`src/rtl/spi_rx_word_deser_if.sv`:
```
// Bundle between the serial RX pins and the parallel word output of the SPI RX deserialiser.
// The slave side is the deserialiser; the master side drives the serial stream.
interface spi_rx_word_deser_if #(
  parameter int unsigned WORD_W = 16,
  parameter int unsigned ADDR_W = 3
);
  logic              RX_DATA;
  logic              RX_LOAD;
  logic              RX_STOP;
  logic [ADDR_W-1:0] P_ADDR;
  logic [WORD_W-1:0] P_DATA;
  logic              P_ENA;
  logic              FRAME_ERR;
  logic [7:0]        ERR_CNT;

  modport master (
    output RX_DATA, RX_LOAD, RX_STOP,
    input  P_ADDR, P_DATA, P_ENA, FRAME_ERR, ERR_CNT
  );

  modport slave (
    input  RX_DATA, RX_LOAD, RX_STOP,
    output P_ADDR, P_DATA, P_ENA, FRAME_ERR, ERR_CNT
  );
endinterface

```
`src/rtl/spi_rx_word_deser.sv`:
```
// SPI RX front end: assembles RX_LOAD-framed serial bits into WORD_W-bit words, tags each with its
// position in the message, and drops/counts truncated words.
module spi_rx_word_deser #(
  parameter int unsigned WORD_W    = 16,
  parameter int unsigned ADDR_W    = 3,
  parameter bit          MSB_FIRST = 1'b1
) (
  input logic                RX_CLK,
  input logic                RST,
  spi_rx_word_deser_if.slave bus
);

  localparam int unsigned     CntW    = $clog2(WORD_W + 1);
  localparam logic [CntW-1:0] LastCnt = CntW'(WORD_W - 1);

  typedef enum logic [0:0] {StIdle, StShift} state_e;

  state_e            state_q, state_d;
  logic [WORD_W-1:0] shift_q, shift_d, shifted;
  logic [CntW-1:0]   bit_cnt_q, bit_cnt_d;
  logic [ADDR_W-1:0] word_idx_q, word_idx_d;
  logic [ADDR_W-1:0] p_addr_q, p_addr_d;
  logic [WORD_W-1:0] p_data_q, p_data_d;
  logic              p_ena_q, p_ena_d;
  logic              frame_err_q, frame_err_d;
  logic [7:0]        err_cnt_q, err_cnt_d;
  logic              last_bit;

  // Shift register contents once the current RX_DATA bit has been taken in.
  always_comb begin
    if (MSB_FIRST) begin
      shifted = (shift_q << 1) | WORD_W'(bus.RX_DATA);
    end else begin
      shifted             = shift_q >> 1;
      shifted[WORD_W-1]   = bus.RX_DATA;
    end
  end

  // A completing bit wins over RX_STOP: the word is delivered, then the index restarts.
  assign last_bit = bus.RX_LOAD && (bit_cnt_q == LastCnt);

  always_comb begin
    state_d     = state_q;
    shift_d     = shift_q;
    bit_cnt_d   = bit_cnt_q;
    word_idx_d  = word_idx_q;
    p_addr_d    = p_addr_q;
    p_data_d    = p_data_q;
    p_ena_d     = 1'b0;
    frame_err_d = 1'b0;
    err_cnt_d   = err_cnt_q;

    unique case (state_q)
      StIdle: begin
        if (last_bit) begin
          p_data_d   = shifted;
          p_addr_d   = word_idx_q;
          word_idx_d = word_idx_q + 1'b1;
          p_ena_d    = 1'b1;
          shift_d    = '0;
          bit_cnt_d  = '0;
        end else if (bus.RX_LOAD && !bus.RX_STOP) begin
          shift_d   = shifted;
          bit_cnt_d = CntW'(1);
          state_d   = StShift;
        end
      end
      StShift: begin
        if (last_bit) begin
          p_data_d   = shifted;
          p_addr_d   = word_idx_q;
          word_idx_d = word_idx_q + 1'b1;
          p_ena_d    = 1'b1;
          shift_d    = '0;
          bit_cnt_d  = '0;
          state_d    = StIdle;
        end else if (bus.RX_STOP || !bus.RX_LOAD) begin
          shift_d     = '0;
          bit_cnt_d   = '0;
          frame_err_d = 1'b1;
          if (err_cnt_q != 8'hFF) begin
            err_cnt_d = err_cnt_q + 8'd1;
          end
          state_d     = StIdle;
        end else begin
          shift_d   = shifted;
          bit_cnt_d = bit_cnt_q + 1'b1;
        end
      end
    endcase

    if (bus.RX_STOP) begin
      word_idx_d = '0;
    end
  end

  always_ff @(posedge RX_CLK or negedge RST) begin
    if (!RST) begin
      state_q     <= StIdle;
      shift_q     <= '0;
      bit_cnt_q   <= '0;
      word_idx_q  <= '0;
      p_addr_q    <= '0;
      p_data_q    <= '0;
      p_ena_q     <= 1'b0;
      frame_err_q <= 1'b0;
      err_cnt_q   <= '0;
    end else begin
      state_q     <= state_d;
      shift_q     <= shift_d;
      bit_cnt_q   <= bit_cnt_d;
      word_idx_q  <= word_idx_d;
      p_addr_q    <= p_addr_d;
      p_data_q    <= p_data_d;
      p_ena_q     <= p_ena_d;
      frame_err_q <= frame_err_d;
      err_cnt_q   <= err_cnt_d;
    end
  end

  assign bus.P_ADDR    = p_addr_q;
  assign bus.P_DATA    = p_data_q;
  assign bus.P_ENA     = p_ena_q;
  assign bus.FRAME_ERR = frame_err_q;
  assign bus.ERR_CNT   = err_cnt_q;

endmodule

```
`src/flat_wrapper.sv`:
```
// flat-port wrapper written by rule: the top's interface ports become plain ports
module spi_rx_word_deser_flat 
#(
  parameter int unsigned WORD_W    = 16,
  parameter int unsigned ADDR_W    = 3,
  parameter bit          MSB_FIRST = 1'b1
)
  (RX_CLK, RST, bus_RX_DATA, bus_RX_LOAD, bus_RX_STOP, bus_P_ADDR, bus_P_DATA, bus_P_ENA, bus_FRAME_ERR, bus_ERR_CNT);
  spi_rx_word_deser_if #(.WORD_W(WORD_W), .ADDR_W(ADDR_W)) bus_i ();
  input logic RX_CLK;
  input logic RST;
  input wire logic [$bits(bus_i.RX_DATA)-1:0] bus_RX_DATA;
  input wire logic [$bits(bus_i.RX_LOAD)-1:0] bus_RX_LOAD;
  input wire logic [$bits(bus_i.RX_STOP)-1:0] bus_RX_STOP;
  output wire logic [$bits(bus_i.P_ADDR)-1:0] bus_P_ADDR;
  output wire logic [$bits(bus_i.P_DATA)-1:0] bus_P_DATA;
  output wire logic [$bits(bus_i.P_ENA)-1:0] bus_P_ENA;
  output wire logic [$bits(bus_i.FRAME_ERR)-1:0] bus_FRAME_ERR;
  output wire logic [$bits(bus_i.ERR_CNT)-1:0] bus_ERR_CNT;
  assign bus_i.RX_DATA = bus_RX_DATA;
  assign bus_i.RX_LOAD = bus_RX_LOAD;
  assign bus_i.RX_STOP = bus_RX_STOP;
  assign bus_P_ADDR = bus_i.P_ADDR;
  assign bus_P_DATA = bus_i.P_DATA;
  assign bus_P_ENA = bus_i.P_ENA;
  assign bus_FRAME_ERR = bus_i.FRAME_ERR;
  assign bus_ERR_CNT = bus_i.ERR_CNT;
  spi_rx_word_deser #(.WORD_W(WORD_W), .ADDR_W(ADDR_W), .MSB_FIRST(MSB_FIRST)) u_core (.RX_CLK(RX_CLK), .RST(RST), .bus(bus_i));
endmodule
```
`config.mk`:
```
export PLATFORM = asap7
export DESIGN_NAME = spi_rx_word_deser_flat
export DESIGN_NICKNAME = d
export VERILOG_FILES = /design/src/rtl/spi_rx_word_deser_if.sv /design/src/rtl/spi_rx_word_deser.sv /design/src/flat_wrapper.sv
export SDC_FILE = /design/constraint.sdc
export NUM_CORES = 1
export LEC_CHECK = 0
export BUFFER_PORTS_ARGS = -buffer_cell BUFx2_ASAP7_75t_R
export CELL_PAD_IN_SITES_DETAIL_PLACEMENT = 0
export CELL_PAD_IN_SITES_GLOBAL_PLACEMENT = 2
export CORE_MARGIN = 1.2
export CORE_UTILIZATION = 41
export CORNER = BC
export CTS_CLUSTER_SIZE = 14
export DETAILED_ROUTE_END_ITERATION = 7
export PLACE_DENSITY = 0.87
export SYNTH_ARGS = -nofsm -noshare
export SYNTH_HDL_FRONTEND = slang
export SYNTH_SLANG_ARGS = --single-unit
```
`constraint.sdc`:
```
# times in ps, capacitances in fF
create_clock -name RX_CLK -period 220 [get_ports RX_CLK]
set_clock_uncertainty 15 [all_clocks]
set_input_delay 44 -clock RX_CLK [delete_from_list [all_inputs] [get_ports RX_CLK]]
set_output_delay 44 -clock RX_CLK [all_outputs]
set_load 2 [all_outputs]
```
==> Word level (Yosys, flattened, before mapping) <==
Cells that the tools add are included.
{ "word_totals": {"regBits": 53, "inputBits": 5, "out_inout_bits": 29, "elab_cells": 48} }
{ "classes": {"add_sub_neg": 3, "n_eq_ne": 3, "muxes": 23, "bitwise_logic": 3, "n_reduce_logical": 7} }
{ "ops": {"columns": ["op", "count"], "rows": [
  ["15-bit two-way mux", 4],
  ["15-bit case mux with 2 select lines", 1],
  ["5-bit two-way mux", 4],
  ["16-bit two-way mux", 1],
  ["16-bit by 1-bit OR with 16-bit output", 1],
  ["5-bit case mux with 2 select lines", 1],
  ["3-bit two-way mux", 3],
  ["8-bit by 1-bit adder with 8-bit output (second input constant)", 1],
  ["1-bit two-way mux", 8],
  ["8-bit != test (second input constant)", 1],
  ["5-bit by 1-bit adder with 5-bit output (second input constant)", 1],
  ["5-bit by 4-bit == test with 1-bit output (second input constant)", 1],
  ["4-bit AND reduction", 1],
  ["3-bit by 1-bit adder with 3-bit output (second input constant)", 1],
  ["3-bit by 1-bit != test with 1-bit output (second input constant)", 1],
  ["1-bit logical AND", 2],
  ["1-bit zero test", 2],
  ["1-bit inverter", 2],
  ["1-bit case mux with 2 select lines", 1],
  ["2-bit nonzero test", 1],
  ["1-bit logical OR", 1]
]} }

==> Depth between registers and ports, before layout <==
Gate-level depths: netlist of the first run.
{ "logic_depth": {"depth_word": 5, "ltp_mapped": 8, "ltp_nobuf": 5} }

==> Worst setup path after synthesis of the first run <==
No wires, ideal clock.
{ "synth_timing": {"path_kind": "register to register", "from": "reg u_core.bit_cnt_q[2]", "to": "reg u_core.shift_q[10]", "setup_ps": 15.7, "arrival_time_ps": 173.9, "t_required_ps": 189.3, "path_slack_ps": 15.4, "path_stages_with_launch": 8, "n_path_buf": 3, "period_less_slack_ps": 204.6, "path_cell_list": "DFFASRHQNx1 NOR3x1 AO32x1 BUFx6f OR2x2 BUFx6f BUFx12f OAI22x1"} }
{ "synth_via": {"elab_chain_len": 4, "elab_cells_between_ends": 6, "classes_between": "eq/ne: 2; mux: 3; reduce/logical: 1"} }
{ "synth_rtl": {"columns": ["element", "line", "source"], "rows": [
  ["from (decl)", "spi_rx_word_deser.sv:20", "logic [CntW-1:0] bit_cnt_q, bit_cnt_d;"],
  ["from (signal assigned)", "spi_rx_word_deser.sv:111", "bit_cnt_q <= bit_cnt_d;"],
  ["5-bit by 4-bit == test with 1-bit output (*)", "spi_rx_word_deser.sv:40", "assign last_bit = bus.RX_LOAD && (bit_cnt_q == LastCnt);"],
  ["1-bit logical AND (*)", "spi_rx_word_deser.sv:40", null],
  ["15-bit two-way mux, on equally long branches", "spi_rx_word_deser.sv:69, spi_rx_word_deser.sv:55", null],
  ["15-bit case mux with 2 select lines", "spi_rx_word_deser.sv:53", "unique case (state_q)"],
  ["to (signal assigned)", "spi_rx_word_deser.sv:110", "shift_q <= shift_d;"],
  ["to (decl)", "spi_rx_word_deser.sv:19", "logic [WORD_W-1:0] shift_q, shift_d, shifted;"]
]} }
Every way passes the cells marked *; elsewhere a longest branch is shown, timed or not.
A chain may end at the register's enable or synchronous reset.

==> Worst setup path after layout of the first run <==
{ "layout_timing": {"from": "reg u_core.bit_cnt_q[2]", "to": "reg u_core.shift_q[4]"} }
Same word-level chain as after synthesis.

==> out/metrics.yaml, run 1 <==
status: "finished clean"
grt_first_pass_wirelength_um: 902
nets: 310
path_class: "flop to flop"
path_buf_inv: 0
synth_largest_area_cell: "DFFASRHQNx1"
yosysUniqueCellTypes: 30
clock_latency_ps: 43
synth_seq_cells: 53
design_area_um2: 42.24
postPlaceCellArea_um2: 41.26
timing.setup.tns_ps: 0
path_max_fanout: 15
overflow: 0
cts_tree: "done"
grt_pass1_vias: 1961
fin_crit_sh_pct: 97.25
avgRoutedWirePerCell_um: 1.481
start_util_pct: 43.04
wl_m3_um: 268
io_pins: 34
synth_cells: 212
die_x_um: 11.69
p_leak_nw: 19.70
diodes: 0
power_per_cell_area_mw_per_mm2: 13670
dr.pass1.iters: 3
cp_data_arrival_time_ps: 227
hpwlAfterDp_um: 413.1
die_y_um: 11.69
synth_area_leaders: "DFFASRHQNx1, OAI22x1, NAND2x1"
path_cells: "NOR3x1 -> AO32x1 -> OR2x4 -> OAI22x1"
htree_levels: 2
max_stage_delay_ps: 55
holdCritPathClass: "input port to asynchronous set/reset pin"
place.gp.congestion: 0.5234
synth_top_area_share_pct: 56.73
ys_async_sr_fraction_pct: 100.0
wl_m2_um: 221
min_period_ps: 213.9
fin_ws_ps: 6.054
root_buffer: "BUFx2"
maxSlewHeadroom_pct: 75.56
fp.coreArea_um2: 82.27
drtIter0Drc: 43
grt_use_total_pct: 5.051
synthFlopType: "DFFASRHQNx1"
crit_required_ps: 233
finalHoldViolCount: 0
synth_area_um2: 35.42
routed_wl_um: 551
setup_viol: 0
seqCellArea_um2: 20.09
cts_made_buffers: 5
numPortBuffers: 33
yosysMostFrequentCell: "DFFASRHQNx1"
synthTopCellsByCount: "DFFASRHQNx1, INVx1, NAND2x1, OA21x2, OAI22x1"
drive_gt1_share_pct: 29.74
pre_cts_slack_ps: -1.231
wl_m4_um: 48
rsz0062_at_grt: "false"
ctsLongestPathBuffers: 2
rows: 33
multi_input_area_um2: 12.03
grt_max_degree: 31
critPathLaunchType: "flop"
power_mw: 0.5772
clk_pin_slew_worst_paths_ps: 39
highest_layer: "M5"
timing.hold.ws_ps: 0.9444
area_growth_pct: 19.27
fill_cells: 464
endpoint_kind: "flop"
max_freq_mhz: 4674
vdd_drop_max_v: 0.003874
remaining_drc_errors: 0
crit_family: "simple AND/OR/NAND/NOR gates"
syn_avg_cell_area_um2: 0.1671
ys.warnings.count: 1
max_slew.worst_pin.slew_ps: 78.22
max_cap_viol_count: 0
cts_sinks: 53
slew_viol_final: 0
via_per_inst: 5.755
vias: 2141
ys_seq_area_share_pct: 56.73
die_area_um2: 136.7
cp_slowest_cell: "DFFASRHQNx1"
ant_nets: 0
## worst paths after layout
kind                                    endpoint  cells after the start  slack, ps                start
max                            u_core.shift_q[4]                      4          6  u_core.bit_cnt_q[2]
min                         u_core.bus.P_DATA[8]                      2        0.9                  RST
max reg2reg                    u_core.shift_q[4]                      4          6  u_core.bit_cnt_q[2]
min reg2reg                    u_core.shift_q[8]                      1         24    u_core.shift_q[7]
max in group asynchronous  u_core.bus.ERR_CNT[7]                      3        127                  RST
min in group RX_CLK            u_core.shift_q[0]                      3         10          bus_RX_DATA
## layout by cell type, fill, tap and decap left out, types with 6 or more instances in the layout
cell,n
BUFx2,40
OAI22x1,15
DFFASRHQNx1,53
NAND2x1,21
OA21x2,18
AND2x2,7
TIEHIx1,53
OR4x1,6
BUFx3,7
INVx1,36
## stage by stage
stage               cells  util, %
global placement      360    50.15
global route          372    51.34
finish                372    51.34
detailed placement    360    50.15
CTS                   371    51.23
floorplan             264        -
## logic make-up (layout without fill, tap and decap cells)
family,after synthesis,after routing,synth area share [%]
XOR/XNOR,6,6,2.717
flip-flops,53,53,56.73
buffers and inverters,48,90,9.263
AO/OA/AOI/OAI,51,51,17.17
other,1,53,0.1235
AND/OR/NAND/NOR,53,53,14.00
## flip-flops by register name, indices dropped and copies added, names as in the netlist
signal and flops:
u_core.word_idx_q 3, u_core.bus.FRAME_ERR 1, u_core.bus.P_ENA 1, u_core.bus.P_DATA 16, u_core.bit_cnt_q 5, u_core.bus.ERR_CNT 8, u_core.bus.P_ADDR 3, u_core.shift_q 15
u_core.state_q 1
## cell type report
class	count	area share, %
clock buffers	5	0.8630
inverters	37	3.901
clock inverters	3	0.6213
repair buffers	45	8.526
multi-input cells	110	28.48
flip-flops and latches	53	47.57
well taps	66	4.556
tie cells	53	5.488
## where the power goes
group / switching, mW / internal [mW]
Sequential: 0.0256 / 0.254
Clock: 0.124 / 0.0419
Combinational: 0.0715 / 0.0603
## repair_timing
action,CTS,global route
endpoints found under the hold margin,24,0
hold buffers,2,0
setup buffers,1,1
gates resized for setup,1,0
endpoints found under the setup margin,14,14
## layer usage
layer	GRT usage (%)	vias up
M1	-	824
M2	11.52	1190
M3	9.949	108
M4	2.048	19
M5	1.237	0
M6	0	0
M7	0	-
No activity file was read; power rests on OpenSTA's default activity.
==> run 2, diff against run 1 <==
Settings changed: RECOVER_POWER set to 50.
==> run 2 against run 1 <==
Against the previous run: non-clock buffer count is the same; clock-buffer cell count is the same; combinational power is essentially flat; worst hold slack lost 0.58 ps; worst setup slack is the same; critical path type unchanged; sequential power is essentially flat; total power is essentially flat.
==> out/metrics.yaml, run 2 (synthesized netlist as in run 1, its figures left out) <==
status: "finished clean"
maxSlewHeadroom_pct: 68.86  # -6.7 points
wl_m3_um: 268  # unchanged
wl_m4_um: 48  # unchanged
nets: 310  # unchanged
fin_ws_ps: 6.054  # unchanged
reg2reg_to: "u_core.shift_q[4]"
power_mw: 0.5767  # about the same
cts_tree: "done"
power_frac_seq_pct: 48.5  # about the same
pre_cts_slack_ps: -1.231  # unchanged
die_y_um: 11.69  # unchanged
comb_power_share_pct: 22.7  # about the same
final_cell_mix: "DFFASRHQNx1, TIEHIx1, BUFx2"
overflow: 0  # unchanged
die_x_um: 11.69  # unchanged
dr.pass1.iters: 3  # unchanged
max_slew.worst_pin.slew_ps: 99.64  # +21.42 ps
crit_required_ps: 233  # about the same
critPathLaunchType: "flop"
vias: 2143  # +0.093%
io_pins: 34  # unchanged
grt_first_pass_wirelength_um: 902  # unchanged
grt_use_total_pct: 5.051  # unchanged
fin_crit_sh_pct: 97.25  # unchanged
via_per_inst: 5.761  # about the same
clock_latency_ps: 43  # about the same
power_frac_clock_pct: 28.8  # about the same
die_area_um2: 136.7  # unchanged
reg2reg_depth: 4  # unchanged
remaining_drc_errors: 0  # unchanged
finalHoldViolCount: 0  # unchanged
start_util_pct: 43.04  # unchanged
cp-startpoint: "u_core.bit_cnt_q[2]"
cts_sinks: 53  # unchanged
cts_made_buffers: 5  # unchanged
hpwlAfterDp_um: 413.1  # unchanged
rows: 33  # unchanged
vdd_drop_max_v: 0.003875  # about the same
sw_frac_of_total_pct: 38.32  # about the same
grt_max_degree: 31  # unchanged
max_freq_mhz: 4674  # unchanged
timing.hold.ws_ps: 0.3659  # -0.5785 ps
rsz0062_at_grt: "false"
path_max_fanout: 15  # unchanged
internal_power_mw: 0.3557  # -0.15%
path_class: "flop to flop"
drtIter0Drc: 43  # unchanged
numPortBuffers: 33  # unchanged
grt_pass1_vias: 1961  # unchanged
fp.coreArea_um2: 82.27  # unchanged
largest_register_ffs: 16  # unchanged
routed_wl_um: 551  # unchanged
root_buffer: "BUFx2"
setup_viol: 0  # unchanged
p_sw_mw: 0.2210  # about the same
r2r-start: "u_core.bit_cnt_q[2]"
drive_gt1_share_pct: 29.74  # unchanged
area_growth_pct: 19.06
timing.setup.tns_ps: 0  # unchanged
holdCritPathClass: "input port to asynchronous set/reset pin"
min_period_ps: 213.9  # unchanged
p_leak_nw: 19.61  # -0.44%
cp_data_arrival_time_ps: 227  # about the same
max_cap_viol_count: 0  # unchanged
htree_levels: 2  # unchanged
wl_m2_um: 221  # unchanged
reg2reg_slack_ps: 6  # about the same
crit_end: "u_core.shift_q[4]"
place.gp.congestion: 0.5234  # unchanged
clk_pin_slew_worst_paths_ps: 39  # about the same
slew_viol_final: 0  # unchanged
diodes: 0  # unchanged
power_per_cell_area_mw_per_mm2: 13680  # about the same
ant_nets: 0  # unchanged
avgRoutedWirePerCell_um: 1.481  # unchanged
endpoint_kind: "flop"
ctsLongestPathBuffers: 2  # unchanged
run 2: final cells by class:
class                   instances  area [um^2]
flip-flops and latches         53        20.09
tie cells                      53        2.318
repair buffers                 45        3.528
well taps                      66        1.925
clock inverters                 3       0.2624
inverters                      37        1.648
fillers                       466        40.11
multi-input cells             110        12.03
clock buffers                   5       0.3645
run 2: power by group through the flow:
stage / registers (mW) / clock network (mW) / logic [mW]
2_1_floorplan: 0.281 / 0 / 0.112
3_3_place_gp: 0.289 / 0 / 0.125
3_5_place_dp: 0.289 / 0 / 0.126
4_1_cts: 0.280 / 0.168 / 0.132
5_1_grt: 0.282 / 0.177 / 0.138
6_report: 0.280 / 0.166 / 0.131
run 2: worst min path at each step:
stage	slack (ps)	to	cells past startpoint	start
5_1_grt	2	u_core.bus.P_DATA[7]	2	RST
3_3_place_gp	25	u_core.shift_q[14]	1	u_core.shift_q[14]
3_5_place_dp	26	u_core.bit_cnt_q[4]	1	u_core.bit_cnt_q[4]
4_1_cts	2	u_core.bus.P_DATA[4]	2	RST
2_1_floorplan	12	u_core.bit_cnt_q[0]	0	RST
6_report	0.4	u_core.bus.P_DATA[8]	2	RST
run 2: per-stage QoR:
step	cell area, um^2	cells	utilization [%]
after global routing	42.17	372	51.25
final	42.17	372	51.25
after global placement	41.26	360	50.15
after floorplan	37.69	264	-
after CTS	42.15	371	51.23
after detailed placement	41.26	360	50.15
run 2: metal layers:
| metal | vias to the layer above | part of all wire (%) | GRT usage [%] |
|---|---|---|---|
| M2 | 1192 | 40 | 11.52 |
| M4 | 19 | 8.7 | 2.048 |
| M5 | 0 | 2.2 | 1.237 |
| M1 | 824 | - | - |
| M3 | 108 | 49 | 9.949 |
| M7 | - | 0 | 0 |
| M6 | 0 | 0 | 0 |
run 2: repair_timing:
item | in CTS | in global routing
setup buffers | 1 | 1
gates resized for setup | 1 | 0
hold buffers | 2 | 0
endpoints found under the hold margin | 24 | 0
cloned | 0 | 0
setup endpoints to repair | 14 | 14
run 2: worst max-delay path, stage by stage (launching register included):
cell and delay [ps]:
DFFASRHQNx1 55, NOR3x1 23, AO32x1 40, OR2x4 42
OAI22x1 16
==> run 3, diff against run 2 <==
Settings changed: ABC_AREA set to 1, CORE_UTILIZATION 41 to 40, PLACE_DENSITY 0.87 to 0.86.
==> run 3 against run 2 <==
Against the previous run: largest power group unchanged; area after synthesis rose by 5.8%; critical path depth fell by 2; worst setup slack improved by 13 ps; cell area rose by 6.1%; global-route usage barely moved; final cell count rose by 7.5%; first-iteration DRC count rose by 30%; flip-flop and latch count did not move.
==> out/metrics.yaml, run 3 <==
status: "finished clean"
max_stage_delay_ps: 58  # +4 ps
die_area_um2: 145.9  # +6.7%
holdCritPathClass: "input port to flop"
cp_data_arrival_time_ps: 142  # -85 ps
synthFlopType: "DFFASRHQNx1"
post_cts_resize_count: 0  # -1
drive_gt1_share_pct: 20.61  # -9.1 points
power_per_cell_area_mw_per_mm2: 14140  # +3.4%
ant_nets: 0  # unchanged
fp.coreArea_um2: 90.83  # +10%
path_buf_inv: 2  # +2
grt_max_degree: 28  # -9.7%
die_y_um: 12.08  # +3.3%
synth_seq_cells: 53  # unchanged
synth_area_um2: 37.49  # +5.8%
fin_crit_sh_pct: 91.48  # -5.8 points
cp_slowest_cell: "DFFASRHQNx1"
drtIter0Drc: 56  # +30%
cts_made_buffers: 5  # unchanged
numPortBuffers: 33  # unchanged
cts_sinks: 53  # unchanged
cts_tree: "done"
vias: 2214  # +3.3%
syn_avg_cell_area_um2: 0.1568  # -6.1%
ys_seq_area_share_pct: 53.60  # -3.1 points
vdd_drop_max_v: 0.005046  # +30%
crit_required_ps: 161  # -72 ps
via_per_inst: 5.535  # -3.9%
crit_family: "flip-flops"
final_cell_mix: "DFFASRHQNx1, TIEHIx1, INVx1"
rows: 35  # +6.1%
critPathLaunchType: "flop"
finalHoldViolCount: 0  # unchanged
post-route-util_pct: 49.23  # -2.0 points
endpoint_kind: "output port"
maxSlewHeadroom_pct: 72.50  # +3.6 points
max_slew.worst_pin.slew_ps: 88.01  # -11.63 ps
max_cap_viol_count: 0  # unchanged
start_util_pct: 41.27  # -1.8 points
timing.setup.tns_ps: 0  # unchanged
rsz0062_at_grt: "false"
slew_viol_final: 0  # unchanged
overflow: 0  # unchanged
diodes: 0  # unchanged
io_pins: 34  # unchanged
yosysMostFrequentCell: "DFFASRHQNx1"
yosysUniqueCellTypes: 26  # -13%
root_buffer: "BUFx2"
routed_wl_um: 560  # +1.6%
dr.pass1.iters: 3  # unchanged
avgRoutedWirePerCell_um: 1.400  # -5.5%
grt_first_pass_wirelength_um: 971  # +7.6%
path_class: "flop to output port"
remaining_drc_errors: 0  # unchanged
synthTopCellsByCount: "DFFASRHQNx1, INVx1, NOR2x1, AO21x1, OAI22x1"
nets: 336  # +8.4%
die_x_um: 12.08  # +3.3%
htree_levels: 2  # unchanged
grt_pass1_vias: 2102  # +7.2%
area_growth_pct: 19.29
reg2reg_slack_ps: 21  # +15 ps
clock_latency_ps: 41  # -2 ps
wl_m2_um: 225  # +1.8%
synth_area_leaders: "DFFASRHQNx1, NOR2x1, OAI22x1"
path_max_fanout: 3  # -12
hpwlAfterDp_um: 425.1  # +2.9%
wl_m3_um: 273  # +1.9%
place.gp.congestion: 0.5254  # +0.38%
power_mw: 0.6321  # +9.6%
ctsLongestPathBuffers: 2  # unchanged
wl_m4_um: 40  # -17%
setup_viol: 0  # unchanged
path_cells: "INVx1 -> BUFx2"
synth_cells: 239  # +13%
min_period_ps: 201.3  # -12.70 ps
grt_use_total_pct: 5.015  # -0.036 points
synth_largest_area_cell: "DFFASRHQNx1"
max_freq_mhz: 4969  # +6.3%
clk_pin_slew_worst_paths_ps: 32  # -7 ps
p_leak_nw: 19.03  # -3.0%
synth_top_area_share_pct: 53.60  # -3.1 points
largest_register_ffs: 16  # unchanged
ys.warnings.count: 1  # unchanged
fill_cells: 519  # +11%
ys_async_sr_fraction_pct: 100.0  # unchanged
-- run 3: cell types whose count changed in the layout (fill, tap and decap cells not counted), sizes merged, moves of 4 or more --
| cell | delta |
|---|---|
| AO21 | +16 |
| AOI21 | +7 |
| INV | +6 |
| NAND2 | -11 |
| NOR2 | +35 |
| OA21 | -16 |
| OAI21 | +11 |
| OR3 | -4 |
| OR4 | -6 |
| XNOR2 | -5 |
-- run 3: path summary, 6_finish.rpt --
path	startpoint	to	cells after the start
worst min-delay path	bus_RX_STOP	u_core.word_idx_q[1]	3
worst min register to register	u_core.bus.P_ADDR[0]	u_core.bus.P_ADDR[0]	1
min in group asynchronous	RST	u_core.bus.P_DATA[7]	2
worst max register to register	u_core.bit_cnt_q[2]	u_core.word_idx_q[0]	5
max in group asynchronous	RST	u_core.bus.P_DATA[3]	3
worst max-delay path	u_core.bus.ERR_CNT[0]	bus_ERR_CNT[0]	2
-- run 3: logic make-up (layout without fill, tap and decap cells) --
kind of cell              after synthesis  in the layout  share of synthesized area, %
AOI/OAI and AO/OA                      64             64                         19.45
other                                   1             53                        0.1167
buffers and inverters                  54             93                         8.051
and+or+nand+nor                        63             63                         17.08
DFF                                    53             53                         53.60
xor gates and xnor gates                4              4                         1.711
-- run 3: metal layers --
layer	part of all wire (%)	track usage, %
M7	0	0
M6	0	0
M5	3.8	1.608
M4	7.1	1.668
M3	49	9.965
M2	40	11.32
-- run 3: power by group --
part	switching (mW)	internal [mW]	leakage, nW
sequential	0.0243	0.264	5.58
combinational	0.113	0.0638	13.0
clock	0.105	0.0622	0.446
-- run 3: per-stage QoR --
stage / instances / hold slack (ps) / instance area, um^2 / setup slack (ps)
global placement: 392 / 23.02 / 44.05 / 25.78
finish: 400 / 2.933 / 44.72 / 18.75
CTS: 400 / 2.046 / 44.79 / 17.61
floorplan: 291 / 12.10 / 39.76 / 35.75
detailed placement: 392 / 23.59 / 44.05 / 25.92
global route: 400 / 0.6295 / 44.72 / 12.53
-- run 3: area by class of cell --
cell class              instances  area, um^2  area share (%)
flip-flops and latches         53       20.09           44.93
multi-input cells             131       14.33           32.05
repair buffers                 41       3.295           7.369
tie cells                      53       2.318           5.184
inverters                      46       2.041           4.565
well taps                      70       2.041           4.565
clock buffers                   6      0.5978           1.337
-- run 3: tightest hold or removal path: cells and delay by family --
kind	cells	cell delay, ps
AOI/OAI and AO/OA	1	11
and+or+nand+nor	1	6
buffers and inverters	1	13
-- run 3: repair_timing --
action | CTS | global route
hold endpoints to repair | 27 | 0
hold buffers | 2 | 0
setup buffers | 0 | 0
